==> src/rtl/bus_pkg.sv <==
// Shared types and helpers for the bus register bank / transfer sequencer.
package bus_pkg;
  localparam int BUS_W = 32;

  typedef logic [1:0] state_t;
  localparam state_t S_IDLE  = 2'd0;
  localparam state_t S_DRIVE = 2'd1;
  localparam state_t S_LATCH = 2'd2;
  localparam state_t S_DONE  = 2'd3;

  // Out-of-range indices decode to all-zero, so callers get "ignore" for free.
  function automatic logic [15:0] onehot16(input logic [31:0] idx);
    return (idx < 32'd16) ? (16'h1 << idx[3:0]) : 16'h0;
  endfunction
endpackage

==> src/rtl/bus_reg32.sv <==
// One bus-width register with async active-low clear and load enable.
module bus_reg32 import bus_pkg::*; (
  input  logic             clk,
  input  logic             rst_n,
  input  logic             ld,
  input  logic [BUS_W-1:0] d,
  output logic [BUS_W-1:0] q
);
  always_ff @(posedge clk or negedge rst_n) begin
    if (!rst_n)  q <= '0;
    else if (ld) q <= d;
  end
endmodule

==> src/rtl/bus_xfer_seq.sv <==
// Register bank plus reg->bus->reg transfer sequencer feeding tri-state drivers.
module bus_xfer_seq import bus_pkg::*; #(
  parameter int NREGS = 8,
  parameter int SELW  = 4
) (
  input  logic                  clk,
  input  logic                  rst_n,
  input  logic                  xfer_valid,
  output logic                  xfer_ready,
  input  logic [SELW-1:0]       src_sel,
  input  logic [SELW-1:0]       dst_sel,
  input  logic                  wr_en,
  input  logic [SELW-1:0]       wr_idx,
  input  logic [BUS_W-1:0]      wr_data,
  input  logic [BUS_W-1:0]      bus_in,
  output logic [NREGS-1:0]      drv_sel,
  output logic [NREGS*32-1:0]   reg_q,
  output logic                  xfer_done,
  output logic                  xfer_err
);
  localparam logic [31:0] NR = NREGS;

  state_t                       state;
  logic [SELW-1:0]              dst_q;
  logic [NREGS-1:0]             src_oh, dst_oh, wr_oh, ld;
  logic [NREGS-1:0][BUS_W-1:0]  q;
  logic [BUS_W-1:0]             d_in;
  logic                         idle, accept, bad;

  assign idle       = (state == S_IDLE);
  assign xfer_ready = idle && !wr_en;
  assign accept     = xfer_valid && xfer_ready;
  assign bad        = (32'(src_sel) >= NR) || (32'(dst_sel) >= NR);
  assign xfer_done  = (state == S_DONE);

  assign src_oh = NREGS'(onehot16(32'(src_sel)));
  assign dst_oh = NREGS'(onehot16(32'(dst_q)));
  assign wr_oh  = NREGS'(onehot16(32'(wr_idx)));

  // drv_sel is loaded once at accept and held through DRIVE+LATCH, so it
  // doubles as the captured source index.
  always_ff @(posedge clk or negedge rst_n) begin
    if (!rst_n) begin
      state    <= S_IDLE;
      drv_sel  <= '0;
      dst_q    <= '0;
      xfer_err <= 1'b0;
    end else begin
      xfer_err <= 1'b0;
      case (state)
        S_IDLE: if (accept) begin
          if (bad) xfer_err <= 1'b1;
          else begin
            state   <= S_DRIVE;
            drv_sel <= src_oh;
            dst_q   <= dst_sel;
          end
        end
        S_DRIVE: state <= S_LATCH;
        S_LATCH: begin
          state   <= S_DONE;
          drv_sel <= '0;
        end
        default: state <= S_IDLE;
      endcase
    end
  end

  // Only one load source can be live per state, so a single data mux suffices.
  assign d_in = (state == S_LATCH) ? bus_in : wr_data;

  for (genvar i = 0; i < NREGS; i++) begin : g_reg
    assign ld[i] = ((state == S_LATCH) && dst_oh[i]) || (idle && wr_en && wr_oh[i]);
    bus_reg32 u_reg (
      .clk   (clk),
      .rst_n (rst_n),
      .ld    (ld[i]),
      .d     (d_in),
      .q     (q[i])
    );
  end

  assign reg_q = q;
endmodule

==> config.mk <==
export PLATFORM = asap7
export DESIGN_NAME = bus_xfer_seq
export DESIGN_NICKNAME = d
export VERILOG_FILES = /design/src/rtl/bus_pkg.sv /design/src/rtl/bus_reg32.sv /design/src/rtl/bus_xfer_seq.sv
export SDC_FILE = /design/constraint.sdc
export NUM_CORES = 1
export LEC_CHECK = 0
export ABC_AREA = 1
export BUFFER_PORTS_ARGS = -buffer_cell BUFx4_ASAP7_75t_R
export CELL_PAD_IN_SITES_DETAIL_PLACEMENT = 0
export CELL_PAD_IN_SITES_GLOBAL_PLACEMENT = 2
export CORE_MARGIN = 2.5
export CORE_UTILIZATION = 34
export CORNER = BC
export DETAILED_ROUTE_END_ITERATION = 16
export PLACE_DENSITY = 0.84
export SKIP_LAST_GASP = 1
export SLEW_MARGIN = 10
export SYNTH_ARGS = -nofsm -noshare
export SYNTH_HDL_FRONTEND = slang
export SYNTH_SLANG_ARGS = --single-unit
==> constraint.sdc <==
# times in ps, capacitances in fF
create_clock -name clk -period 180 [get_ports clk]
set_input_delay 0 -clock clk [delete_from_list [all_inputs] [get_ports clk]]
set_output_delay 0 -clock clk [all_outputs]
set_load 1 [all_outputs]
# Word level (Yosys, flattened, before mapping)
# Cells that the tools add are included.
# Widths: inputs -> output; s select.
# classes
multipliers,0
n_mux,10
n_shift,3
eq_ne,5
reduce_logical,34
addsub,0
n_lt_le_gt_ge,2
div,0
n_bitwise,1
# ops
op,n
$mux 32,1
$shl 1x4->8 const A,3
$logic_and 1x1->1,19
$mux 8,2
$pmux 8 s2,1
$logic_or 1x1->1,9
$ge 4x4->1 const B,2
$pmux 2 s3,1
$reduce_and 3->1,2
$eq 2x2->1 const B,2
$mux 2,2
$mux 1,3
$eq 2x1->1 const B,1
$logic_not 2->1,1
$ne 2x1->1 const B,1
$ne 2x2->1 const B,1
$reduce_and 2->1,1
$reduce_bool 2->1,1
$logic_not 1->1,1
$not 1->1,1
# word_totals
latch_bits,0
word_cells,67
mem_bits_ro,0
ramBits,0
register_bits,271
input_bits,80
memories,0

# Logic depth before layout (Yosys ltp)
# Gate-level depths: netlist of the first run.
# logic_depth
word_depth,5
depth_mapped,9
ltp_nobuf,7

# Modules after synthesis
# Synthesis of the first run repeated with hierarchy kept, for this count alone.
# hier_totals
cells_unflattened,1293
area_unflattened_um2,199.338
# by_module_without_submodules
mod,cells_per_inst,area_per_inst_um2,instances
bus_reg32,136,21.972,8
bus_xfer_seq,205,23.561,1

# Least setup slack after synthesis of the first run
# No wires, ideal clock.
# synth_timing
path_type,register to register
startpoint,reg state[0]
endpoint,reg g_reg[5].u_reg.q[11]
arrival_ps,168.8
synth_period_minus_slack_ps,183.7
setup_time_ps,14.9
path_stages_with_launch,9
n_path_buf,2
setup_slack_ps,-3.7
required_ps,165.1
path_cell_list,DFFASRHQNx1 > BUFx6f > NAND2x2 > NOR2x2 > NAND3x1 > OAI21x1 > BUFx6f > NAND2x2 > NAND2x2
# synth_between
elab_chain_len,4
# synth_lines
element,line_no,rtl
from (decl),bus_xfer_seq.sv:23,state_t state;
from (signal assigned),bus_xfer_seq.sv:44,state <= S_IDLE;
from (signal assigned),bus_xfer_seq.sv:54,state <= S_DRIVE;
from (signal assigned),bus_xfer_seq.sv:59,S_DRIVE: state <= S_LATCH;
$logic_not 2->1,bus_xfer_seq.sv:30,assign idle = (state == S_IDLE);
$logic_and 1x1->1 (2 in series),bus_xfer_seq.sv:73,assign ld[i] = ((state == S_LATCH) && dst_oh[i]) || (idle && wr_en && wr_oh[i]);
$logic_or 1x1->1,bus_xfer_seq.sv:73,
to (signal assigned),bus_reg32.sv:10,if (!rst_n) q <= '0;
to (signal assigned),bus_reg32.sv:11,else if (ld) q <= d;
to (decl),bus_reg32.sv:7,output logic [BUS_W-1:0] q
# Several ways; a longest one is shown, not always the timed one.
# A chain may end at the register's enable or synchronous reset.

# Worst setup path in the final report of the first run
# layout_timing
startpoint,reg state[0]
endpoint,reg g_reg[6].u_reg.q[27]
# layout_between
elab_chain_len,4
# layout_lines
element,line_no
$logic_not 2->1,bus_xfer_seq.sv:30
$logic_and 1x1->1 (2 in series),bus_xfer_seq.sv:73
$logic_or 1x1->1,bus_xfer_seq.sv:73
to (signal assigned),bus_reg32.sv:10
to (signal assigned),bus_reg32.sv:11
to (decl),bus_reg32.sv:7
# Several ways; a longest one is shown, not always the timed one.

==> flow_summary.yaml, run 1 <==
detailed_routing:
  routed_wirelength_um: 7509
  detail_route.iter0.violations: 327
  detailroute.wirelength.m4_um: 863
  dr_wl_m3_um: 3482
  ant_nets: 0
  vias_per_cell: 6.355
  drcViolationCount: 0
  post_drt_wl_per_cell_um: 2.708
  wire_length_the_detailed_router_placed_on_m2_um: 2812
  detail_route.first_pass.iterations: 4
  vias: 17620
pwr:
  power.static_leakage_uw: 0.2053
  ir_worst_vdd_v: 0.009586
  power_density_nw_per_um2: 42690
yosys:
  ys_warn_count: 1
  postSynthRegisterBits: 271
  synth_area_per_cell_sq_um: 0.1396
  synth_cells: 1627
  syn-cell-area_sq_um: 227.1
  yosysUniqueCellTypes: 26
  synth_sequential_area_ratio_pct: 45.23
grt:
  maximum_number_of_pins_on_one_net_before_global_route_repair: 59
  grtUsageTotal_pct: 9.193
  grt_overflow_total: 0
  grt_first_pass_wirelength_um: 10710
  grt_pass1_vias: 16050
setup_path:
  cp-startpoint: "state[0]$_DFFE_PN0P_"
  worst_setup_path_start_kind: "flip-flop"
  rr_worst_depth: 9
  worstReg2RegEnd: "g_reg[6].u_reg.q[27]$_DFFE_PN0P_"
  required_ps: 232
  timing.critical_path.to_type: "flip-flop"
  regToRegStartpoint: "state[0]$_DFFE_PN0P_"
  timing.critical_path.to: "g_reg[6].u_reg.q[27]$_DFFE_PN0P_"
  crit_slowest_cell: "DFFASRHQNx1"
  worstSetupPathType: "reg -> reg"
  flop2flop_setup_slack_ps: -26
  critPathArrivalTime_ps: 258
  most_repeated_library_cell_on_the_critical_path: "BUFx6f"
  critical_path.cell_chain: "BUFx3 -> BUFx6f -> NAND2x2 -> BUFx6f -> BUFx12f -> AO21x1 -> BUFx6f -> OAI21x1 -> NAND2x1"
  delay_of_the_slowest_critical_path_stage_ps: 43
  path_max_fanout: 8
floorplan:
  core_area_sq_um: 653.7
  start_util_pct: 34.74
  die_h_um: 30.85
  die-area_sq_um: 951.4
  chipWidth_um: 30.85
  row_count: 94
  pin_count: 347
final_layout:
  post-route-util_pct: 50.30
  finalNonFillerCells: 2773
  synthToLayoutAreaGrowth_pct: 44.78
  antenna-diode-count: 0
  drive_above_1_share_pct: 37.17
  fin_nets: 2607
timing:
  final_number_of_max_transition_violations: 0
  finalSetupViolCount: 267
  worst_clock_skew_ps: 4.898
  fin_crit_ps: 205.6
  timing.max_slew.rel_slack_pct: 54.16
  final_critical_path_setup_slack_ps: -25.59
  worst-slew-pin-transition_ps: 146.7
  grt_setup_unrepaired: "true"
  timing.fmax_mhz: 4864
  min_period_over_period_pct: 114.2
  finalHoldViolCount: 0
worst_hold_path:
  hold_path_class: "in -> reg"
clock_tree:
  clk_path_buf_depth: 3
  tritoncts: "done"
  cts_root_buffer: "BUFx8"
  cts_num_sinks: 271
  clk_latency_ps: 67
  h_tree_levels: 1
  clk_transition_reported_paths_ps: 18
  cts-buffers-inserted: 17
place:
  pre_cts_slack_ps: -37.16
  dp_hpwl_um: 5444
  buffer_ports.inserted: 346
  globalplace.congestion: 0.5447
  place.detailed.instances: 2513
run:
  maxCapViolCount: 0
status:
  failed_checks: "setup timing"
  outcome: "complete, but fails checks"
## how the worst min path moves through the flow
stage	to	startpoint	slack, ps	cells past startpoint
after floorplan	drv_sel[0]$_DFFE_PN0P_	rst_n	-17	0
after global placement	g_reg[3].u_reg.q[11]$_DFFE_PN0P_	rst_n	14	1
after detailed placement	g_reg[2].u_reg.q[14]$_DFFE_PN0P_	rst_n	15	1
after CTS	g_reg[0].u_reg.q[27]$_DFFE_PN0P_	wr_data[27]	0.2	7
after global routing	g_reg[6].u_reg.q[23]$_DFFE_PN0P_	wr_data[23]	2	7
final	g_reg[2].u_reg.q[28]$_DFFE_PN0P_	wr_data[28]	4	7
## worst max-delay path, delay by kind of cell, from the launching register on
family / cells / cell delay [ps]
simple gates: 2 / 20
buf+inv: 5 / 81
compound gates: 2 / 30
flops: 1 / 43
## state kept, by name (all words and copies together), names as in the netlist
signal / flops
state: 2
xfer_err: 1
drv_sel: 8
g.u_reg.q: 256
dst_q: 4
## cells in the mapped netlist, drive strengths merged
master     number  area, sq um
OA21            1       0.1021
INV           287        12.74
OR3             4       0.3499
AO31            1       0.2333
OAI21         132        15.40
BUF           134        13.06
NAND2         531        47.73
NOR3           11        1.764
NOR2           16        1.516
DFFASRHQN     271        102.7
XOR2            1       0.1604
TIEHI           1      0.04374
AND3           43        3.762
AND2            6       0.5249
AO21           41        3.587
AOI21           7       0.8165
NAND3         140        22.58
## power breakdown
part	internal, uW	total, uW	switching [uW]
combinational	4080	8540	4460
sequential	3430	3720	291
clock	904	1780	873
## per-layer routing
layer	track usage, %	vias to the layer above	share of wire (%)
M7	0	-	0
M6	0	0	0
M5	2.563	0	4.7
M4	3.991	228	11
M3	17.70	1035	46
M2	20.80	10000	37
M1	-	6356	-
## logic make-up (layout without fill, tap and decap cells)
| family | after synthesis | after routing | share of synthesized area, % |
|---|---|---|---|
| buf+inv | 421 | 1060 | 11.36 |
| flops | 271 | 271 | 45.23 |
| simple gates | 751 | 752 | 34.45 |
| compound gates | 182 | 182 | 8.866 |
| xor+xnor | 1 | 1 | 0.07062 |
| other cells | 1 | 271 | 0.01926 |
## area by class of cell
class / instances / area [sq um]
clock buffer: 23 / 5.715
clock inverter: 6 / 0.8311
fill: 3294 / 324.9
inverter: 287 / 12.74
multi-input combinational: 935 / 106.9
sequential: 271 / 102.7
tap: 236 / 6.882
tie: 271 / 11.85
timing repair buffer: 744 / 81.20
## cells in the final DEF (no fill, tap or decap), types with 7 or more instances in the layout
| cell type | count |
|---|---|
| AND3x1 | 37 |
| AO21x1 | 29 |
| AO21x2 | 12 |
| AOI21x1 | 7 |
| BUFx12f | 33 |
| BUFx16f | 14 |
| BUFx2 | 182 |
| BUFx3 | 56 |
| BUFx4 | 343 |
| BUFx4f | 7 |
| BUFx6f | 124 |
| DFFASRHQNx1 | 271 |
| INVx1 | 280 |
| NAND2x1 | 427 |
| NAND2x2 | 104 |
| NAND3x1 | 116 |
| NAND3x2 | 24 |
| NOR2x1 | 13 |
| NOR3x1 | 11 |
| OAI21x1 | 132 |
| TIEHIx1 | 271 |
## timing repair
action,in CTS,in global routing
setup buffers,25,11
cloned,19,3
hold buffers,178,0
endpoints found under the setup margin,270,271
pin swaps,147,67
endpoints found under the hold margin,541,0
resized for setup,165,119
## through the flow
stage	instance area, sq um	setup TNS, ps	hold slack [ps]	total power [uW]
floorplan	239.2	-28.49	-16.90	8206
global placement	288.7	-4784	13.97	11280
detailed placement	288.7	-5002	14.55	11320
CTS	319.9	-4118	0.2457	13840
global route	328.8	-6396	2.178	14590
finish	328.8	-4760	3.931	14040
Note: power is estimated with default switching activity, not from simulation.
==> inputs of run 2 (changes only) <==
CORE_MARGIN = 1   (was 2.5)
CTS_BUF_LIST = BUFx8_ASAP7_75t_R   (was not set)
==> run 2 against run 1 <==
Compared with the run above:
- the run still ends with setup timing unresolved
- count of clock-buffer cells in the layout grew 17
- critical path depth decreased by 1
- global-route usage rose by 1.4 points
- clock skew is 1.6 ps lower
- worst setup slack got worse by 4.9 ps
- clock power rose by 6%
- combinational power down 2.3%
- hold slack lost 1.0 ps
- register-to-register slack got worse by 5 ps
- highest routed layer unchanged
==> flow_summary.yaml, run 2 (synthesis gave the netlist of run 1 again) <==
floorplan:
  pin_count: 347
  chipWidth_um: 27.85
  row_count: 95
  die-area_sq_um: 775.3
  die_h_um: 27.85
  core_area_sq_um: 662.1
  start_util_pct: 34.30
final_layout:
  mostFrequentLayoutCell: "NAND2x1"
  drive_above_1_share_pct: 37.51
  largestRegisters: "g.u_reg.q: 256 flops, drv_sel: 8 flops, dst_q: 4 flops"
  antenna-diode-count: 0
  post-route-util_pct: 49.90
  fillerInstances: 3371
  fin_nets: 2582
  synthToLayoutAreaGrowth_pct: 45.48
  finalNonFillerCells: 2757
  finish.instance_area_sq_um: 330.4
  mostFrequentLayoutCells: "395 x NAND2x1, 344 x BUFx4, 289 x INVx1"
  largest_register_ff_count: 256
  top_register: "g.u_reg.q"
clock_tree:
  clk_transition_reported_paths_ps: 12
  cts_root_buffer: "BUFx8"
  cts-buffers-inserted: 35
  clk_path_buf_depth: 3
  h_tree_levels: 2
  clk_latency_ps: 63
  tritoncts: "done"
  cts_num_sinks: 271
timing:
  timing.fmax_mhz: 4750
  finalHoldViolCount: 0
  timing.max_slew.rel_slack_pct: 56.71
  fin_setup_tns_ps: -5789
  worst-slew-pin-transition_ps: 138.5
  min_period_over_period_pct: 116.9
  final_number_of_max_transition_violations: 0
  fin_crit_ps: 210.5
  grt_setup_unrepaired: "true"
  worst_clock_skew_ps: 3.279
  final_critical_path_setup_slack_ps: -30.50
  finalSetupViolCount: 266
detailed_routing:
  vias: 17470
  vias_per_cell: 6.338
  post_drt_wl_per_cell_um: 2.529
  detail_route.iter0.violations: 314
  detail_route.first_pass.iterations: 6
  ant_nets: 0
  drcViolationCount: 0
  routed_wirelength_um: 6972
place:
  placedInstanceArea_sq_um: 285.9
  buffer_ports.inserted: 346
  place.detailed.instances: 2490
  globalplace.congestion: 0.5705
  dp_hpwl_um: 4926
run:
  maxCapViolCount: 0
pwr:
  ir_worst_vdd_v: 0.01108
  power.static_leakage_uw: 0.2122
  total_switching_power_uw: 5587
  pwr-share-comb_pct: 59.8
  seqPwrFrac_pct: 26.8
  power.clock.fraction_pct: 13.5
  p_int_uw: 8360
  power_switching_share_pct: 40.06
  power_density_nw_per_um2: 42210
setup_path:
  path_max_fanout: 14
  worst_setup_path_start_kind: "flip-flop"
  critPathArrivalTime_ps: 258
  worstSetupPathType: "reg -> reg"
  required_ps: 228
  timing.critical_path.to_type: "flip-flop"
grt:
  grt_first_pass_wirelength_um: 9878
  maximum_number_of_pins_on_one_net_before_global_route_repair: 48
  grt_overflow_total: 0
  grt_pass1_vias: 15910
  grtUsageTotal_pct: 10.57
worst_hold_path:
  hold_path_class: "in -> reg"
status:
  failed_checks: "setup timing"
  outcome: "complete, but fails checks"
[run 2: final timing paths]
path | startpoint | to | slack, ps | cells past startpoint
worst min-delay path | wr_en | xfer_err$_DFF_PN0_ | 3 | 6
worst max register to register | state[0]$_DFFE_PN0P_ | g_reg[6].u_reg.q[31]$_DFFE_PN0P_ | -31 | 8
min in group asynchronous | rst_n | g_reg[5].u_reg.q[11]$_DFFE_PN0P_ | 10 | 6
worst min register to register | drv_sel[5]$_DFFE_PN0P_ | drv_sel[5]$_DFFE_PN0P_ | 47 | 2
max in group asynchronous | rst_n | g_reg[0].u_reg.q[8]$_DFFE_PN0P_ | 69 | 7
worst max-delay path | state[0]$_DFFE_PN0P_ | g_reg[6].u_reg.q[31]$_DFFE_PN0P_ | -31 | 8
[run 2: timing repair]
| action | CTS | global route |
|---|---|---|
| gates resized for setup | 156 | 161 |
| setup buffers | 30 | 24 |
| gates cloned | 17 | 12 |
| hold buffers | 140 | 1 |
| endpoints found under the hold margin | 541 | 2 |
| endpoints found under the setup margin | 261 | 270 |
| pin swaps | 48 | 98 |
[run 2: final cells by class]
cell class | instances | area [sq um] | area share [%]
repair buffers | 702 | 78.64 | 23.80
multi-input cells | 934 | 109.7 | 33.21
well taps | 238 | 6.940 | 2.101
inverters | 287 | 12.74 | 3.857
tie cells | 271 | 11.85 | 3.588
clock buffers | 40 | 6.998 | 2.118
clock inverters | 14 | 0.7727 | 0.2339
flip-flops and latches | 271 | 102.7 | 31.09
[run 2: critical path, stage by stage (launching register included)]
cell         delay [ps]
DFFASRHQNx1          49
BUFx6f               20
BUFx6f               13
NAND2x2              13
BUFx6f               19
AO21x1               19
BUFx6f               16
OAI21x1              15
NAND2x1              12
[run 2: power groups by stage]
stage / Sequential (uW) / Combinational [uW] / Clock, uW
finish: 3730 / 8340 / 1880
detailed placement: 3780 / 7320 / 0
CTS: 3740 / 7990 / 1900
global placement: 3780 / 7280 / 0
global route: 3780 / 8700 / 1970
floorplan: 3750 / 4460 / 0
[run 2: stage by stage]
stage / hold slack, ps / total power [uW] / worst slack [ps]
final: 2.929 / 13950 / -30.50
after detailed placement: 6.369 / 11100 / -26.06
after global placement: 7.382 / 11060 / -22.10
after CTS: 1.986 / 13630 / -21.99
after global routing: 0.9939 / 14450 / -35.45
after floorplan: -16.90 / 8206 / -3.105
[run 2: metal layers]
metal / GRT usage, % / vias to the layer above / wire (um)
M7: 0 / - / 0
M6: 0 / 0 / 0
M5: 2.410 / 0 / 270
M4: 2.881 / 259 / 650
M3: 21.74 / 1047 / 3448
M2: 24.67 / 9861 / 2603
M1: - / 6307 / -
==> inputs of run 3 (changes only) <==
TNS_END_PERCENT = 10   (was not set)
==> run 3 against run 2 <==
Compared with the run above:
- final cell count fell by 1.2%
- clock skew about the same
- final area down 5.6%
- die area did not move
- wire length decreased by 2.8%
- the run still ends with setup timing unresolved
==> flow_summary.yaml, run 3 (synthesis gave the netlist of run 1 again) <==
status:
  outcome: "complete, but fails checks"
  failed_checks: "setup timing"
final_layout:
  mostFrequentLayoutCells: "474 x NAND2x1, 344 x BUFx4, 294 x INVx1"
  ff_latch_area_sq_um: 102.7
  largest_register_ff_count: 256
  synthToLayoutAreaGrowth_pct: 37.38
  largestRegisters: "g.u_reg.q: 256 flops, drv_sel: 8 flops, dst_q: 4 flops"
  antenna-diode-count: 0
  drive_above_1_share_pct: 32.06
  multi_input_area_sq_um: 101.3
  fillerInstances: 3463
  mostFrequentLayoutCell: "NAND2x1"
  top_register: "g.u_reg.q"
  fin_nets: 2547
  finalNonFillerCells: 2724
clock_tree:
  h_tree_levels: 2
  cts_num_sinks: 271
  cts-buffers-inserted: 35
  clk_latency_ps: 62
  cts_root_buffer: "BUFx8"
  tritoncts: "done"
  clk_path_buf_depth: 3
  clk_transition_reported_paths_ps: 11
timing:
  min_period_over_period_pct: 113.3
  hold_ws_ps: 5.750
  timing.max_slew.rel_slack_pct: 52.62
  worst-slew-pin-transition_ps: 151.6
  timing.fmax_mhz: 4904
  grt_setup_unrepaired: "true"
  fin_crit_ps: 203.9
  fin_setup_tns_ps: -4611
  final_critical_path_setup_slack_ps: -23.91
  finalSetupViolCount: 270
  worst_clock_skew_ps: 3.264
  finalHoldViolCount: 0
  final_number_of_max_transition_violations: 0
detailed_routing:
  detail_route.first_pass.iterations: 4
  vias_per_cell: 6.312
  wire_length_the_detailed_router_placed_on_m2_um: 2625
  ant_nets: 0
  detail_route.iter0.violations: 323
  detailroute.wirelength.m4_um: 551
  routed_wirelength_um: 6775
  vias: 17190
  post_drt_wl_per_cell_um: 2.487
  drcViolationCount: 0
  dr_wl_m3_um: 3342
floorplan:
  pin_count: 347
  chipWidth_um: 27.85
  row_count: 95
  start_util_pct: 34.30
  die-area_sq_um: 775.3
  core_area_sq_um: 662.1
  die_h_um: 27.85
grt:
  globalRoutem2Util_pct: 24.23
  grt_overflow_total: 0
  grt_pass1_vias: 16110
  grt_first_pass_wirelength_um: 9784
  grt_use_m4_pct: 2.841
  gr-max-usage-layer: "M2"
  maximum_number_of_pins_on_one_net_before_global_route_repair: 34
  grtUsageTotal_pct: 10.41
  globalRoutem3Util_pct: 21.56
place:
  globalplace.congestion: 0.5600
  dp_hpwl_um: 4905
  place.detailed.instances: 2503
  buffer_ports.inserted: 346
pwr:
  power_density_nw_per_um2: 42260
  ir_worst_vdd_v: 0.009433
  power.static_leakage_uw: 0.1842
  power_switching_share_pct: 39.64
  design_power_total_uw: 13190
  p_int_uw: 7958
  total_switching_power_uw: 5227
  power.clock.fraction_pct: 13.4
  seqPwrFrac_pct: 28.3
  pwr-share-comb_pct: 58.3
setup_path:
  worst_setup_path_start_kind: "flip-flop"
  timing.critical_path.to_type: "flip-flop"
  worstReg2RegEnd: "g_reg[3].u_reg.q[5]$_DFFE_PN0P_"
  timing.critical_path.to: "g_reg[3].u_reg.q[5]$_DFFE_PN0P_"
  rr_worst_depth: 8
  required_ps: 227
  flop2flop_setup_slack_ps: -24
  cp-startpoint: "state[0]$_DFFE_PN0P_"
  path_max_fanout: 6
  regToRegStartpoint: "state[0]$_DFFE_PN0P_"
  worstSetupPathType: "reg -> reg"
  critPathArrivalTime_ps: 251
worst_hold_path:
  hold_path_class: "in -> async"
run:
  maxCapViolCount: 0
[run 3: changes by cell type in the layout (fill, tap and decap cells not counted), sizes merged]
cell | previous run | this run
BUF | 742 | 702
NOR2 | 16 | 17
INV | 301 | 307
[run 3: power groups by stage]
stage                     clock network, uW  registers [uW]  logic [uW]
after floorplan                           0            3750        4440
after global placement                    0            3770        7340
after detailed placement                  0            3780        7370
after global routing                   1870            3770        8050
final                                  1770            3730        7690
after CTS                              1790            3740        7650
[run 3: timing repair]
action / in CTS / in global routing
pin swaps: 10 / 28
setup endpoints to repair: 261 / 271
hold buffers: 138 / 0
cloned: 8 / 5
hold endpoints to repair: 541 / 0
setup buffers: 12 / 3
resized for setup: 61 / 49
[run 3: final cells by class]
cell class / instances / area share, %
multi-input combinational: 935 / 32.45
clock inverter: 20 / 0.3084
tie: 271 / 3.799
tap: 238 / 2.224
inverter: 287 / 4.103
clock buffer: 36 / 2.019
timing repair buffer: 666 / 22.17
sequential: 271 / 32.93
[run 3: worst min-delay path by stage]
stage / from / end / slack (ps)
3_3_place_gp: rst_n / g_reg[3].u_reg.q[17]$_DFFE_PN0P_ / 10
4_1_cts: bus_in[13] / g_reg[2].u_reg.q[13]$_DFFE_PN0P_ / 1
5_1_grt: bus_in[22] / g_reg[2].u_reg.q[22]$_DFFE_PN0P_ / 3
3_5_place_dp: rst_n / g_reg[3].u_reg.q[17]$_DFFE_PN0P_ / 10
6_report: rst_n / g_reg[2].u_reg.q[18]$_DFFE_PN0P_ / 6
2_1_floorplan: rst_n / drv_sel[0]$_DFFE_PN0P_ / -17
[run 3: metal layers]
metal	share of wire, %	vias up
M1	-	6266
M2	39	9752
M3	49	917
M4	8.1	259
M5	3.8	0
M6	0	0
M7	0	-
[run 3: stage by stage]
stage	instance area (sq um)	utilization (%)	setup slack [ps]
2_1_floorplan	238.9	-	-3.247
3_3_place_gp	287.2	43.38	-20.27
3_5_place_dp	287.2	43.38	-21.12
4_1_cts	308.9	46.66	-19.84
5_1_grt	312.0	47.13	-29.19
6_report	312.0	47.13	-23.91
[run 3: worst max-delay path, stage by stage, from the launching register on]
cell and delay (ps):
DFFASRHQNx1 52, BUFx3 24, NAND3x2 14, NOR3x1 17, AOI21x1 16, BUFx6f 18, BUFx12f 17, NAND2x1 9
NAND2x1 10
